## config.mk

```make
export PLATFORM = asap7
export DESIGN_NAME = adder_seq_chunked
export DESIGN_NICKNAME = d
export VERILOG_FILES = /design/src/rtl/adder_seq_chunked.sv
export SDC_FILE = /design/constraint.sdc
export NUM_CORES = 1
export LEC_CHECK = 0
export ABC_AREA = 0
export BUFFER_PORTS_ARGS = -buffer_cell BUFx3_ASAP7_75t_R
export CORE_MARGIN = 3
export CORE_UTILIZATION = 50
export CORNER = BC
export CTS_CLUSTER_DIAMETER = 5
export DETAILED_ROUTE_END_ITERATION = 12
export PLACE_DENSITY = 0.82
export REMOVE_ABC_BUFFERS = 1
export SETUP_SLACK_MARGIN = 20.0
export SLEW_MARGIN = 20
export SYNTH_ARGS = -nofsm -noshare
export SYNTH_HDL_FRONTEND = slang
export SYNTH_SLANG_ARGS = --single-unit
```

## constraint.sdc

```tcl
# times in ps, capacitances in fF
create_clock -name clk -period 250 [get_ports clk]
set_input_delay 0 -clock clk [delete_from_list [all_inputs] [get_ports clk]]
set_output_delay 0 -clock clk [all_outputs]
set_load 2 [all_outputs]
```

## src/rtl/adder_seq_chunked.sv

```systemverilog
// Multi-cycle WIDTH-bit add/subtract unit that handles CHUNK bits per clock and carries between chunks in a register.
// Optional signed-overflow output is enabled with the ADDER_SEQ_OVF_EN macro.
module adder_seq_chunked #(
  parameter int WIDTH = 16,
  parameter int CHUNK = 4
) (
  input  logic             clk,
  input  logic             rst,
  input  logic             start,
  input  logic             sub,
  input  logic [WIDTH-1:0] a,
  input  logic [WIDTH-1:0] b,
  input  logic             cin,
  output logic             busy,
  output logic             done,
  output logic [WIDTH-1:0] sum,
  output logic             cout
`ifdef ADDER_SEQ_OVF_EN
  ,
  output logic             ovf
`endif
);

  localparam int NCH  = WIDTH / CHUNK;
  localparam int IDXW = (NCH > 1) ? $clog2(NCH) : 1;

  typedef enum logic [1:0] {
    IDLE,
    RUN,
    DONE
  } state_t;

  state_t state, state_next;

  logic [WIDTH-1:0] op_a, op_b, res, res_next;
  logic             carry;
  logic [IDXW-1:0]  idx;
  logic [CHUNK:0]   chunk_full;
  logic             accept, last;

  assign busy   = (state == RUN);
  assign done   = (state == DONE);
  assign accept = start && ((state == IDLE) || (state == DONE));
  assign last   = (idx == IDXW'(NCH - 1));

  // Operands shift right so the active chunk always sits in the low CHUNK bits.
  always_comb begin
    chunk_full = {1'b0, op_a[CHUNK-1:0]} + {1'b0, op_b[CHUNK-1:0]} + {{CHUNK{1'b0}}, carry};
    res_next   = res >> CHUNK;
    res_next[WIDTH-1 -: CHUNK] = chunk_full[CHUNK-1:0];
  end

  always_comb begin
    state_next = state;
    case (state)
      IDLE:    if (start) state_next = RUN;
      RUN:     if (last) state_next = DONE;
      DONE:    state_next = start ? RUN : IDLE;
      default: state_next = IDLE;
    endcase
  end

  always_ff @(posedge clk) begin
    if (rst) state <= IDLE;
    else     state <= state_next;
  end

  always_ff @(posedge clk) begin
    if (rst) begin
      op_a  <= '0;
      op_b  <= '0;
      res   <= '0;
      carry <= 1'b0;
      idx   <= '0;
      sum   <= '0;
      cout  <= 1'b0;
`ifdef ADDER_SEQ_OVF_EN
      ovf   <= 1'b0;
`endif
    end else if (accept) begin
      // Subtraction is a + ~b + ~borrow, so the carry register starts inverted.
      op_a  <= a;
      op_b  <= sub ? ~b : b;
      carry <= sub ? ~cin : cin;
      idx   <= '0;
    end else if (state == RUN) begin
      op_a  <= op_a >> CHUNK;
      op_b  <= op_b >> CHUNK;
      carry <= chunk_full[CHUNK];
      res   <= res_next;
      idx   <= idx + IDXW'(1);
      if (last) begin
        sum  <= res_next;
        cout <= chunk_full[CHUNK];
`ifdef ADDER_SEQ_OVF_EN
        // Carry into the MSB is recovered from the MSB sum bit and its operand bits.
        ovf  <= op_a[CHUNK-1] ^ op_b[CHUNK-1] ^ chunk_full[CHUNK-1] ^ chunk_full[CHUNK];
`endif
      end
    end
  end

endmodule

```

-- Yosys cells after proc, flatten, opt, wreduce, memory -nomap -nowiden
Index checks and enable logic that the tools add are counted.
W data, S select, Z words.
- register bits after elaboration: 70
- muxes and demuxes: 12
- reduce and logical (&&, ||, !) cells: 8
- eq/ne operators: 5
- add/sub/neg operators: 3
- bitwise gates (word level): 3
- operators by type and width (operator ; count):
    $mux W16 ; 5
    $not A16 Y16 ; 1
    $pmux W2 S3 ; 1
    $add A4 B4 Y5 ; 1
    $add A5 B1 Y5 ; 1
    $eq A2 B2 Y1 const B ; 2
    $mux W1 ; 4
    $mux W2 ; 2
    $reduce_and A2 Y1 ; 2
    $reduce_and A3 Y1 ; 1
    $add A2 B1 Y2 const B ; 1
    $eq A2 B1 Y1 const B ; 1
    $logic_not A2 Y1 ; 1
    $ne A2 B1 Y1 const B ; 1
    $ne A2 B2 Y1 const B ; 1
    $not A1 Y1 ; 2
    $reduce_bool A2 Y1 ; 1
    $reduce_or A2 Y1 ; 1
    $logic_and A1 B1 Y1 ; 1
    $logic_or A1 B1 Y1 ; 1

-- Longest topological paths before layout
Gate-level depths: netlist (run 1).
- depth in word-level cells: 5
- gate-level depth with buffers: 9
- depth with buffers taken out: 9

-- Worst setup path before layout (run 1)
Ideal clock, no wire load.
- path kind: flip-flop to flip-flop
- start point: reg op_b[0]
- end point: reg sum[15]
- library setup time: 10.1 ps
- arrival: 204.8 ps
- cell stages (with the launch flop): 9
- setup slack: 35.2 ps
- path buffers: 0
- cell sequence: DFFHQNx1 -> INVx1 -> FAx1 -> INVx1 -> FAx1 -> FAx1 -> XNOR2x2 -> XNOR2x2 -> AO33x2
- longest elaborated chain between the ends: 2
- ends and longest elaborated chain (element ; line ; RTL):
    from (decl) ; 35 ; logic [WIDTH-1:0] op_a, op_b, res, res_next;
    from (signal assigned) ; 83 ; op_b <= sub ? ~b : b;
    from (signal assigned) ; 88 ; op_b <= op_b >> CHUNK;
    $add A4 B4 Y5 ; 48 ; chunk_full = {1'b0, op_a[CHUNK-1:0]} + {1'b0, op_b[CHUNK-1:0]} + {{CHUNK{1'b0}}, carry};
    $add A5 B1 Y5 ; 48 ;
    to (signal assigned) ; 93 ; sum <= res_next;
    to (decl) ; 16 ; output logic [WIDTH-1:0] sum,
No other way between the ends.
A chain may end at the register's enable or synchronous reset.

-- Worst setup path after layout (run 1)
Ends and elaborated chain as after synthesis.

==> impl_metrics.env, run 1 <==
export IMPL_status="completed"
export IMPL_dr_wl_m3_um=454
export IMPL_whs_ps=3.06
export IMPL_drc=0
export IMPL_setup_violations=0
export IMPL_seq_area_frac_synth=0.429
export IMPL_crit_arrival_ps=260
export IMPL_htreeDepth=3
export IMPL_relSlewSlack=0.774
export IMPL_synthTopCellsByArea="DFFHQNx1, OA211x2, XNOR2x2"
export IMPL_num_nets_final=495
export IMPL_wl_m4_um=146
export IMPL_start_util=0.520
export IMPL_final_min_clock_period_ps=214
export IMPL_synthCells=320
export IMPL_place_congestion=0.494
export IMPL_leakagePower_nw=36.5
export IMPL_cts_buffers=9
export IMPL_rsz0062_at_grt="false"
export IMPL_startpoint_type="flop"
export IMPL_antenna_cells=0
export IMPL_clkLatencyLatePin_ps=46
export IMPL_wirelength_m2_um=344
export IMPL_synth_area_um2=44.8
export IMPL_grt_pass1_vias=3190
export IMPL_grt_pass1_wl_um=1550
export IMPL_syn_to_final_growth_pct=29.2
export IMPL_yosys_cell_types_count=27
export IMPL_cts_path_max_buffers=2
export IMPL_dp_cells=425
export IMPL_fp_row_count=34
export IMPL_track_usage=0.0495
export IMPL_ir_drop_v=0.00549
export IMPL_pwr_share_comb=0.215
export IMPL_p_switching_mw=0.249
export IMPL_avgSynthCellArea_um2=0.140
export IMPL_postPlaceCellArea_um2=50.2
export IMPL_root_buffer="BUFx2"
export IMPL_maxCapViolCount=0
export IMPL_hold_path_class="primary input to flop"
export IMPL_fmax_ghz=4.66
export IMPL_clk_pin_slew_worst_paths_ps=24
export IMPL_firstDrtPassIters=4
export IMPL_async_flop_share=0
export IMPL_tightest_slew_ps=72.2
export IMPL_avgRoutedWirePerCell_um=1.87
export IMPL_p_seq_frac=0.504
export IMPL_synth_top_flop_cell="DFFHQNx1"
export IMPL_io_buffers=55
export IMPL_yosysTopAreaCellShare=0.429
export IMPL_powerDensity_nw_per_um2=15500
export IMPL_cts_tree="done"
export IMPL_cp_data_required_time_ps=295
export IMPL_total_power_mw=0.899
export IMPL_final_cells=528
export IMPL_crit_type="flop to flop"
export IMPL_cp_end_kind="flop"
export IMPL_core_area_um2=86.3
export IMPL_wl_um=988
export IMPL_cts_sinks=66
export IMPL_yosys_cell_count_top_type="DFFHQNx1"
export IMPL_finalHoldViolations=0
export IMPL_crit_fanout=2
export IMPL_die_w_um=15.5
export IMPL_dpl_hpwl_um=624
export IMPL_io_pins=56
export IMPL_synth_top_cell_by_area="DFFHQNx1"
export IMPL_die_h_um=15.5
export IMPL_skew_ps=4.55
export IMPL_fillCellCount=388
export IMPL_ys_top_cells_by_count="DFFHQNx1, INVx1, NAND2x1"
export IMPL_sw_frac_of_total=0.277
export IMPL_layout_drive_gt1_share=0.533
export IMPL_viasPerCell=6.40
export IMPL_drv_slew=0
export IMPL_final_antenna_net_count=0
export IMPL_grt_max_degree=33
export IMPL_internal_power_mw=0.650
export IMPL_initialDrtViolationCount=75
export IMPL_dieArea_um2=239
export IMPL_ys_warn_count=1
export IMPL_ys_ff_latch=66
export IMPL_p_clk_frac=0.280
export IMPL_fin_crit_sh=0.858
export IMPL_design_area_um2=57.9
export IMPL_globalRouteOverflowTotal=0
export IMPL_vias=3379
export IMPL_tns_ps=0
sequential cells by signal (all words and copies together), names as in the netlist:
signal and cells:
state 2, op_b 16, sum 16, idx 2, carry 1, cout 1
op_a 16, res 12
critical path, stage by stage (launching register included):
cell and delay, ps:
DFFHQNx1 44, INVx1 13, FAx1 18, INVx1 12, FAx1 27, FAx1 21, XNOR2x2 25, XNOR2x2 26
AO33x2 27
layout make-up:
type | instances | area (µm²) | area share
multi-input cells | 184 | 21.5 | 0.371
flip-flops and latches | 66 | 19.2 | 0.332
repair buffers | 148 | 11.7 | 0.203
inverters | 46 | 2.08 | 0.0360
well taps | 68 | 1.98 | 0.0342
clock buffers | 15 | 1.34 | 0.0232
clock inverters | 1 | 0.0729 | 0.00126
placed cells by master (no fill, tap or decap), drive strengths merged:
cell / netlist / routed
AND2: 8 / 8
AND3: 9 / 9
AND4: 1 / 1
AO21: 2 / 2
AO221: 16 / 16
AO32: 10 / 10
AO33: 1 / 1
AOI21: 19 / 19
AOI211: 3 / 3
BUF: 24 / 163
DFFHQN: 66 / 66
FA: 3 / 3
INV: 46 / 47
MAJ: 2 / 2
NAND2: 33 / 33
NOR2: 8 / 8
OA21: 8 / 8
OA211: 28 / 28
OA22: 6 / 6
OR2: 4 / 4
OR3: 3 / 3
XNOR2: 20 / 20
cell families (layout without fill, tap and decap cells):
kind of cell	Yosys count	in the layout	synth area share
compound gates	93	93	0.257
buf+inv	70	210	0.0920
flops	66	66	0.429
simple gates	66	66	0.131
xor+xnor	20	20	0.0715
fa+ha+maj	5	5	0.0195
timing repair:
action / 4_1_cts / 5_1_grt
hold buffers: 85 / 2
setup buffers: 0 / 0
endpoints found under the hold margin: 36 / 2
gates resized for setup: 0 / 0
worst paths after layout:
check,slack (ps),startpoint,cells after the start,end
worst min-delay path,3,a[3],5,op_a[3]$_SDFFE_PP0P_
worst min register to register,36,op_b[7]$_SDFFE_PP0P_,1,op_b[7]$_SDFFE_PP0P_
worst max register to register,36,op_b[0]$_SDFFE_PP0P_,8,sum[15]$_SDFFE_PP0P_
worst max-delay path,36,op_b[0]$_SDFFE_PP0P_,8,sum[15]$_SDFFE_PP0P_
power by group through the flow:
stage          clock [mW]  sequential [mW]  combinational (mW)
4_1_cts             0.251            0.453               0.191
3_3_place_gp            0            0.468               0.158
6_report            0.252            0.453               0.194
3_5_place_dp            0            0.469               0.159
2_1_floorplan           0            0.467               0.120
5_1_grt             0.264            0.455               0.202
per-layer routing:
| layer | vias up | share of wire | GRT usage |
|---|---|---|---|
| M6 | 0 | 0 | 0 |
| M2 | 1791 | 0.35 | 0.0994 |
| M7 | - | 0 | 0 |
| M5 | 0 | 0.044 | 0.0200 |
| M1 | 1358 | - | - |
| M4 | 34 | 0.15 | 0.0335 |
| M3 | 196 | 0.46 | 0.0905 |
per-stage QoR:
| stage | util | setup WS, ps |
|---|---|---|
| final | 0.672 | 35.6 |
| after global placement | 0.582 | 31.3 |
| after global routing | 0.672 | 27.9 |
| after CTS | 0.670 | 35.1 |
| after floorplan | - | 17.4 |
| after detailed placement | 0.582 | 30.1 |
Note: power is estimated with default switching activity, not from simulation.
==> run 2: changes to the inputs <==
CTS_BUF_LIST = BUFx8_ASAP7_75t_R BUFx16f_ASAP7_75t_R   (was not set)
SLEW_MARGIN = 15   (was 20)
==> run 2 against run 1 <==
Clock-buffer cell count decreased by 4. Die area stayed put. Sequential power grew 0.9%. Routed wire length fell by 4.8%. Utilization fell by 0.79 points. Fmax up 0.47%. Final area down 1.2%. Highest routed layer unchanged.
==> impl_metrics.env, run 2 (synthesis gave the netlist of run 1 again) <==
export IMPL_whs_ps=3.71
export IMPL_hold_depth=5
export IMPL_grt_max_degree=33
export IMPL_most_common_layout_cells="BUFx2, DFFHQNx1, BUFx3, INVx1, NAND2x1"
export IMPL_syn_to_final_growth_pct=27.7
export IMPL_wl_um=941
export IMPL_cts_buffers=9
export IMPL_initialDrtViolationCount=63
export IMPL_place_ws_ps=30.1
export IMPL_startpoint_type="flop"
export IMPL_fp_row_count=34
export IMPL_design_area_um2=57.2
export IMPL_layout_commonest_cell="BUFx2"
export IMPL_globalRouteOverflowTotal=0
export IMPL_crit_arrival_ps=251
export IMPL_leakagePower_nw=36.4
export IMPL_dieArea_um2=239
export IMPL_setup_slack_ps=36.6
export IMPL_start_util=0.520
export IMPL_drv_slew=0
export IMPL_die_w_um=15.5
export IMPL_num_nets_final=475
export IMPL_clkLatencyLatePin_ps=40
export IMPL_rsz0062_at_grt="false"
export IMPL_crit_type="flop to flop"
export IMPL_fmax_ghz=4.69
export IMPL_cp_end_kind="flop"
export IMPL_avgRoutedWirePerCell_um=1.85
export IMPL_skew_ps=2.53
export IMPL_hold_start="b[15]"
export IMPL_cts_path_max_buffers=2
export IMPL_drc=0
export IMPL_cp_data_required_time_ps=288
export IMPL_final_antenna_net_count=0
export IMPL_io_pins=56
export IMPL_viasPerCell=6.47
export IMPL_status="completed"
export IMPL_r2r_start="op_b[0]$_SDFFE_PP0P_"
export IMPL_grt_pass1_vias=3093
export IMPL_postPlaceCellArea_um2=50.2
export IMPL_grt_pass1_wl_um=1470
export IMPL_cts_sinks=66
export IMPL_reg2reg_depth=8
export IMPL_min_to="op_b[15]$_SDFFE_PP0P_"
export IMPL_final_min_clock_period_ps=213
export IMPL_place_congestion=0.494
export IMPL_antenna_cells=0
export IMPL_root_buffer="BUFx8"
export IMPL_io_buffers=55
export IMPL_clk_pin_slew_worst_paths_ps=12
export IMPL_fin_crit_sh=0.854
export IMPL_die_h_um=15.5
export IMPL_tightest_slew_ps=74.3
export IMPL_r2r_setup_slack_ps=37
export IMPL_hold_path_class="primary input to flop"
export IMPL_core_area_um2=86.3
export IMPL_finalHoldViolations=0
export IMPL_htreeDepth=3
export IMPL_setup_violations=0
export IMPL_maxCapViolCount=0
export IMPL_relSlewSlack=0.768
export IMPL_vias=3288
export IMPL_firstDrtPassIters=4
export IMPL_track_usage=0.0474
export IMPL_cts_tree="done"
export IMPL_crit_fanout=2
export IMPL_powerDensity_nw_per_um2=17400
export IMPL_tns_ps=0
export IMPL_ir_drop_v=0.00508
export IMPL_ctsResizeCount=0
export IMPL_reg_top3="op_a x16, op_b x16, sum x16"
export IMPL_reg2reg_to="sum[15]$_SDFFE_PP0P_"
export IMPL_layout_drive_gt1_share=0.505
export IMPL_dpl_hpwl_um=624
run 2: cell types whose count changed in the layout (fill, tap and decap cells not counted), sizes merged:
cell,before,now
INV,47,51
BUF,163,139
run 2: routing by layer:
| metal | vias up | share of wire | wire length, µm | GRT usage |
|---|---|---|---|---|
| M3 | 193 | 0.46 | 430 | 0.0852 |
| M1 | 1318 | - | - | - |
| M2 | 1742 | 0.35 | 327 | 0.0943 |
| M4 | 35 | 0.14 | 132 | 0.0314 |
| M7 | - | 0 | 0 | 0 |
| M6 | 0 | 0 | 0 | 0 |
| M5 | 0 | 0.053 | 50 | 0.0227 |
run 2: layout make-up:
| type | instances | area (µm²) |
|---|---|---|
| Tap cell | 68 | 1.98 |
| Clock buffer | 11 | 1.92 |
| Timing Repair Buffer | 128 | 10.3 |
| Inverter | 46 | 2.08 |
| Clock inverter | 5 | 0.262 |
| Fill cell | 390 | 29.0 |
| Sequential cell | 66 | 19.2 |
| Multi-Input combinational cell | 184 | 21.5 |
run 2: worst max-delay path: stages (launching register included):
cell and delay [ps]:
DFFHQNx1 41, INVx1 13, FAx1 18, INVx1 12, FAx1 27, FAx1 21
XNOR2x2 25, XNOR2x2 26, AO33x2 27
run 2: timing repair:
action,in CTS,in global routing
endpoints found under the hold margin,35,0
setup buffers,0,0
hold buffers,67,0
run 2: worst max path at each step:
stage / start / to / cells after the start / slack [ps]
final: op_b[0]$_SDFFE_PP0P_ / sum[15]$_SDFFE_PP0P_ / 8 / 37
after global routing: op_b[0]$_SDFFE_PP0P_ / sum[15]$_SDFFE_PP0P_ / 8 / 29
after CTS: op_b[0]$_SDFFE_PP0P_ / sum[15]$_SDFFE_PP0P_ / 8 / 36
after detailed placement: op_b[0]$_SDFFE_PP0P_ / sum[15]$_SDFFE_PP0P_ / 8 / 30
after global placement: op_b[0]$_SDFFE_PP0P_ / sum[15]$_SDFFE_PP0P_ / 8 / 31
after floorplan: state[0]$_SDFFE_PP0P_ / idx[0]$_SDFFE_PP0P_ / 5 / 17
run 2: report_power, final:
| group | internal [mW] | total [mW] | switching, mW | leakage (nW) |
|---|---|---|---|---|
| Combinational | 0.103 | 0.186 | 0.0835 | 23.9 |
| Sequential | 0.435 | 0.457 | 0.0219 | 10.7 |
| Clock | 0.204 | 0.350 | 0.146 | 1.80 |
| Total | 0.742 | 0.993 | 0.251 | 36.4 |
run 2: through the flow:
stage	cells	total power [mW]	utilization
CTS	508	0.994	0.664
finish	508	0.993	0.664
global route	508	1.02	0.664
detailed placement	425	0.628	0.582
global placement	425	0.626	0.582
floorplan	296	0.587	-
==> run 3: changes to the inputs <==
--- a/config.mk
+++ b/config.mk
@@ -14,5 +14,5 @@
 export CTS_CLUSTER_DIAMETER = 5
 export DETAILED_ROUTE_END_ITERATION = 12
-export PLACE_DENSITY = 0.82
+export PLACE_DENSITY = 0.79
 export REMOVE_ABC_BUFFERS = 1
 export SETUP_SLACK_MARGIN = 20.0
==> constraint.sdc (replaced) <==
# times in ps, capacitances in fF
create_clock -name clk -period 250 [get_ports clk]
set_input_delay 37.5 -clock clk [delete_from_list [all_inputs] [get_ports clk]]
set_output_delay 37.5 -clock clk [all_outputs]
set_load 2 [all_outputs]
==> run 3 against run 2 <==
Routed wire length decreased by 11%. Die area unchanged. Largest power group unchanged. Final area decreased by 8.1%. Cell count decreased by 13%. Sequential share of layout area increased by 3.0 points. Sequential power about the same. Clock skew decreased by 0.68 ps. Largest cell class unchanged. Combinational power decreased by 13%.
==> impl_metrics.env, run 3 (synthesis gave the netlist of run 1 again) <==
export IMPL_htreeDepth=3
export IMPL_hold_path_class="primary input to flop"
export IMPL_drc=0
export IMPL_viasPerCell=6.69
export IMPL_cts_tree="done"
export IMPL_final_min_clock_period_ps=216
export IMPL_cts_path_max_buffers=2
export IMPL_dpl_hpwl_um=624
export IMPL_dp_cells=428
export IMPL_syn_to_final_growth_pct=17.3
export IMPL_core_area_um2=86.3
export IMPL_leakagePower_nw=33.7
export IMPL_startpoint_type="flop"
export IMPL_layout_drive_gt1_share=0.422
export IMPL_tns_ps=0
export IMPL_layout_commonest_cell="DFFHQNx1"
export IMPL_total_power_mw=0.965
export IMPL_tightest_slew_ps=75.8
export IMPL_io_pins=56
export IMPL_cp_slowest_cell="DFFHQNx1"
export IMPL_relSlewSlack=0.763
export IMPL_crit_arrival_ps=252
export IMPL_io_buffers=55
export IMPL_grt_max_degree=31
export IMPL_globalRouteOverflowTotal=0
export IMPL_cp_data_required_time_ps=286
export IMPL_skew_ps=1.85
export IMPL_maxCapViolCount=0
export IMPL_grt_pass1_vias=2743
export IMPL_crit_chain="INVx1 > FAx1 > INVx1 > FAx1 > FAx1 > XNOR2x2 > XNOR2x2 > AO33x2"
export IMPL_avgRoutedWirePerCell_um=1.91
export IMPL_final_cells=440
export IMPL_dieArea_um2=239
export IMPL_num_nets_final=411
export IMPL_clk_pin_slew_worst_paths_ps=11
export IMPL_rsz0062_at_grt="false"
export IMPL_start_util=0.520
export IMPL_reg_top3="op_a x16, op_b x16, sum x16"
export IMPL_path_common_cell="FAx1"
export IMPL_vias=2942
export IMPL_fmax_ghz=4.64
export IMPL_post_cts_setup_buffers=0
export IMPL_whs_ps=12.8
export IMPL_crit_fanout=2
export IMPL_antenna_cells=0
export IMPL_wl_um=840
export IMPL_ir_drop_v=0.00527
export IMPL_ctsResizeCount=0
export IMPL_place_congestion=0.506
export IMPL_firstDrtPassIters=4
export IMPL_clkLatencyLatePin_ps=39
export IMPL_status="completed"
export IMPL_fin_crit_sh=0.863
export IMPL_powerDensity_nw_per_um2=18300
export IMPL_cp_end_kind="flop"
export IMPL_final_antenna_net_count=0
export IMPL_setup_violations=0
export IMPL_fp_row_count=34
export IMPL_die_h_um=15.5
export IMPL_crit_type="flop to flop"
export IMPL_die_w_um=15.5
export IMPL_root_buffer="BUFx8"
export IMPL_finalHoldViolations=0
export IMPL_slowest_delay_ps=42
export IMPL_initialDrtViolationCount=93
export IMPL_cts_sinks=66
export IMPL_most_common_layout_cells="DFFHQNx1, BUFx3, INVx1, NAND2x1, OA211x2"
export IMPL_cts_buffers=9
export IMPL_drv_slew=0
export IMPL_hold_buffers=0
export IMPL_grt_pass1_wl_um=1350
export IMPL_track_usage=0.0428
[run 3: changes by cell type in the layout (fill, tap and decap cells not counted), sizes merged]
cell,before,now
INV,51,46
BUF,139,76
[run 3: path summary, 6_finish.rpt]
path	startpoint	to	slack, ps	cells after the start
min reg2reg	op_b[4]$_SDFFE_PP0P_	op_b[4]$_SDFFE_PP0P_	36	1
max	op_a[0]$_SDFFE_PP0P_	sum[15]$_SDFFE_PP0P_	34	8
min	a[10]	op_a[10]$_SDFFE_PP0P_	13	3
max reg2reg	op_a[0]$_SDFFE_PP0P_	sum[15]$_SDFFE_PP0P_	34	8
[run 3: worst max-delay path, delay by kind of cell (launching register included)]
family | cells | cell delay (ps)
flip-flops | 1 | 42
XOR/XNOR | 2 | 51
AO/OA/AOI/OAI | 1 | 27
adder cells (fa/ha/maj) | 3 | 67
buffers and inverters | 2 | 25
[run 3: final cells by class]
class | count | area [µm²]
Fill cell | 448 | 33.7
Inverter | 46 | 2.08
Timing Repair Buffer | 64 | 5.72
Clock buffer | 12 | 2.10
Multi-Input combinational cell | 184 | 21.5
Tap cell | 68 | 1.98
Sequential cell | 66 | 19.2
[run 3: through the flow]
step	cell area, µm²	utilization	setup slack (ps)
after floorplan	42.8	-	17.4
after global placement	50.5	0.585	31.1
after detailed placement	50.5	0.585	29.1
after CTS	52.6	0.610	34.8
after global routing	52.6	0.610	25.1
final	52.6	0.610	34.4
[run 3: power by group]
| group | total (mW) | internal [mW] | switching, mW | leakage, nW |
|---|---|---|---|---|
| clock network | 0.347 | 0.216 | 0.132 | 1.83 |
| registers | 0.457 | 0.436 | 0.0207 | 10.7 |
| logic | 0.161 | 0.0848 | 0.0765 | 21.1 |
| total | 0.965 | 0.736 | 0.229 | 33.7 |
[run 3: metal layers]
layer	track usage	part of all wire	wire length (µm)	vias to the layer above
M7	0	0	0	-
M6	0	0	0	0
M5	0.0174	0.052	44	0
M4	0.0383	0.17	146	31
M3	0.0752	0.43	361	181
M2	0.0811	0.34	286	1544
M1	-	-	-	1186
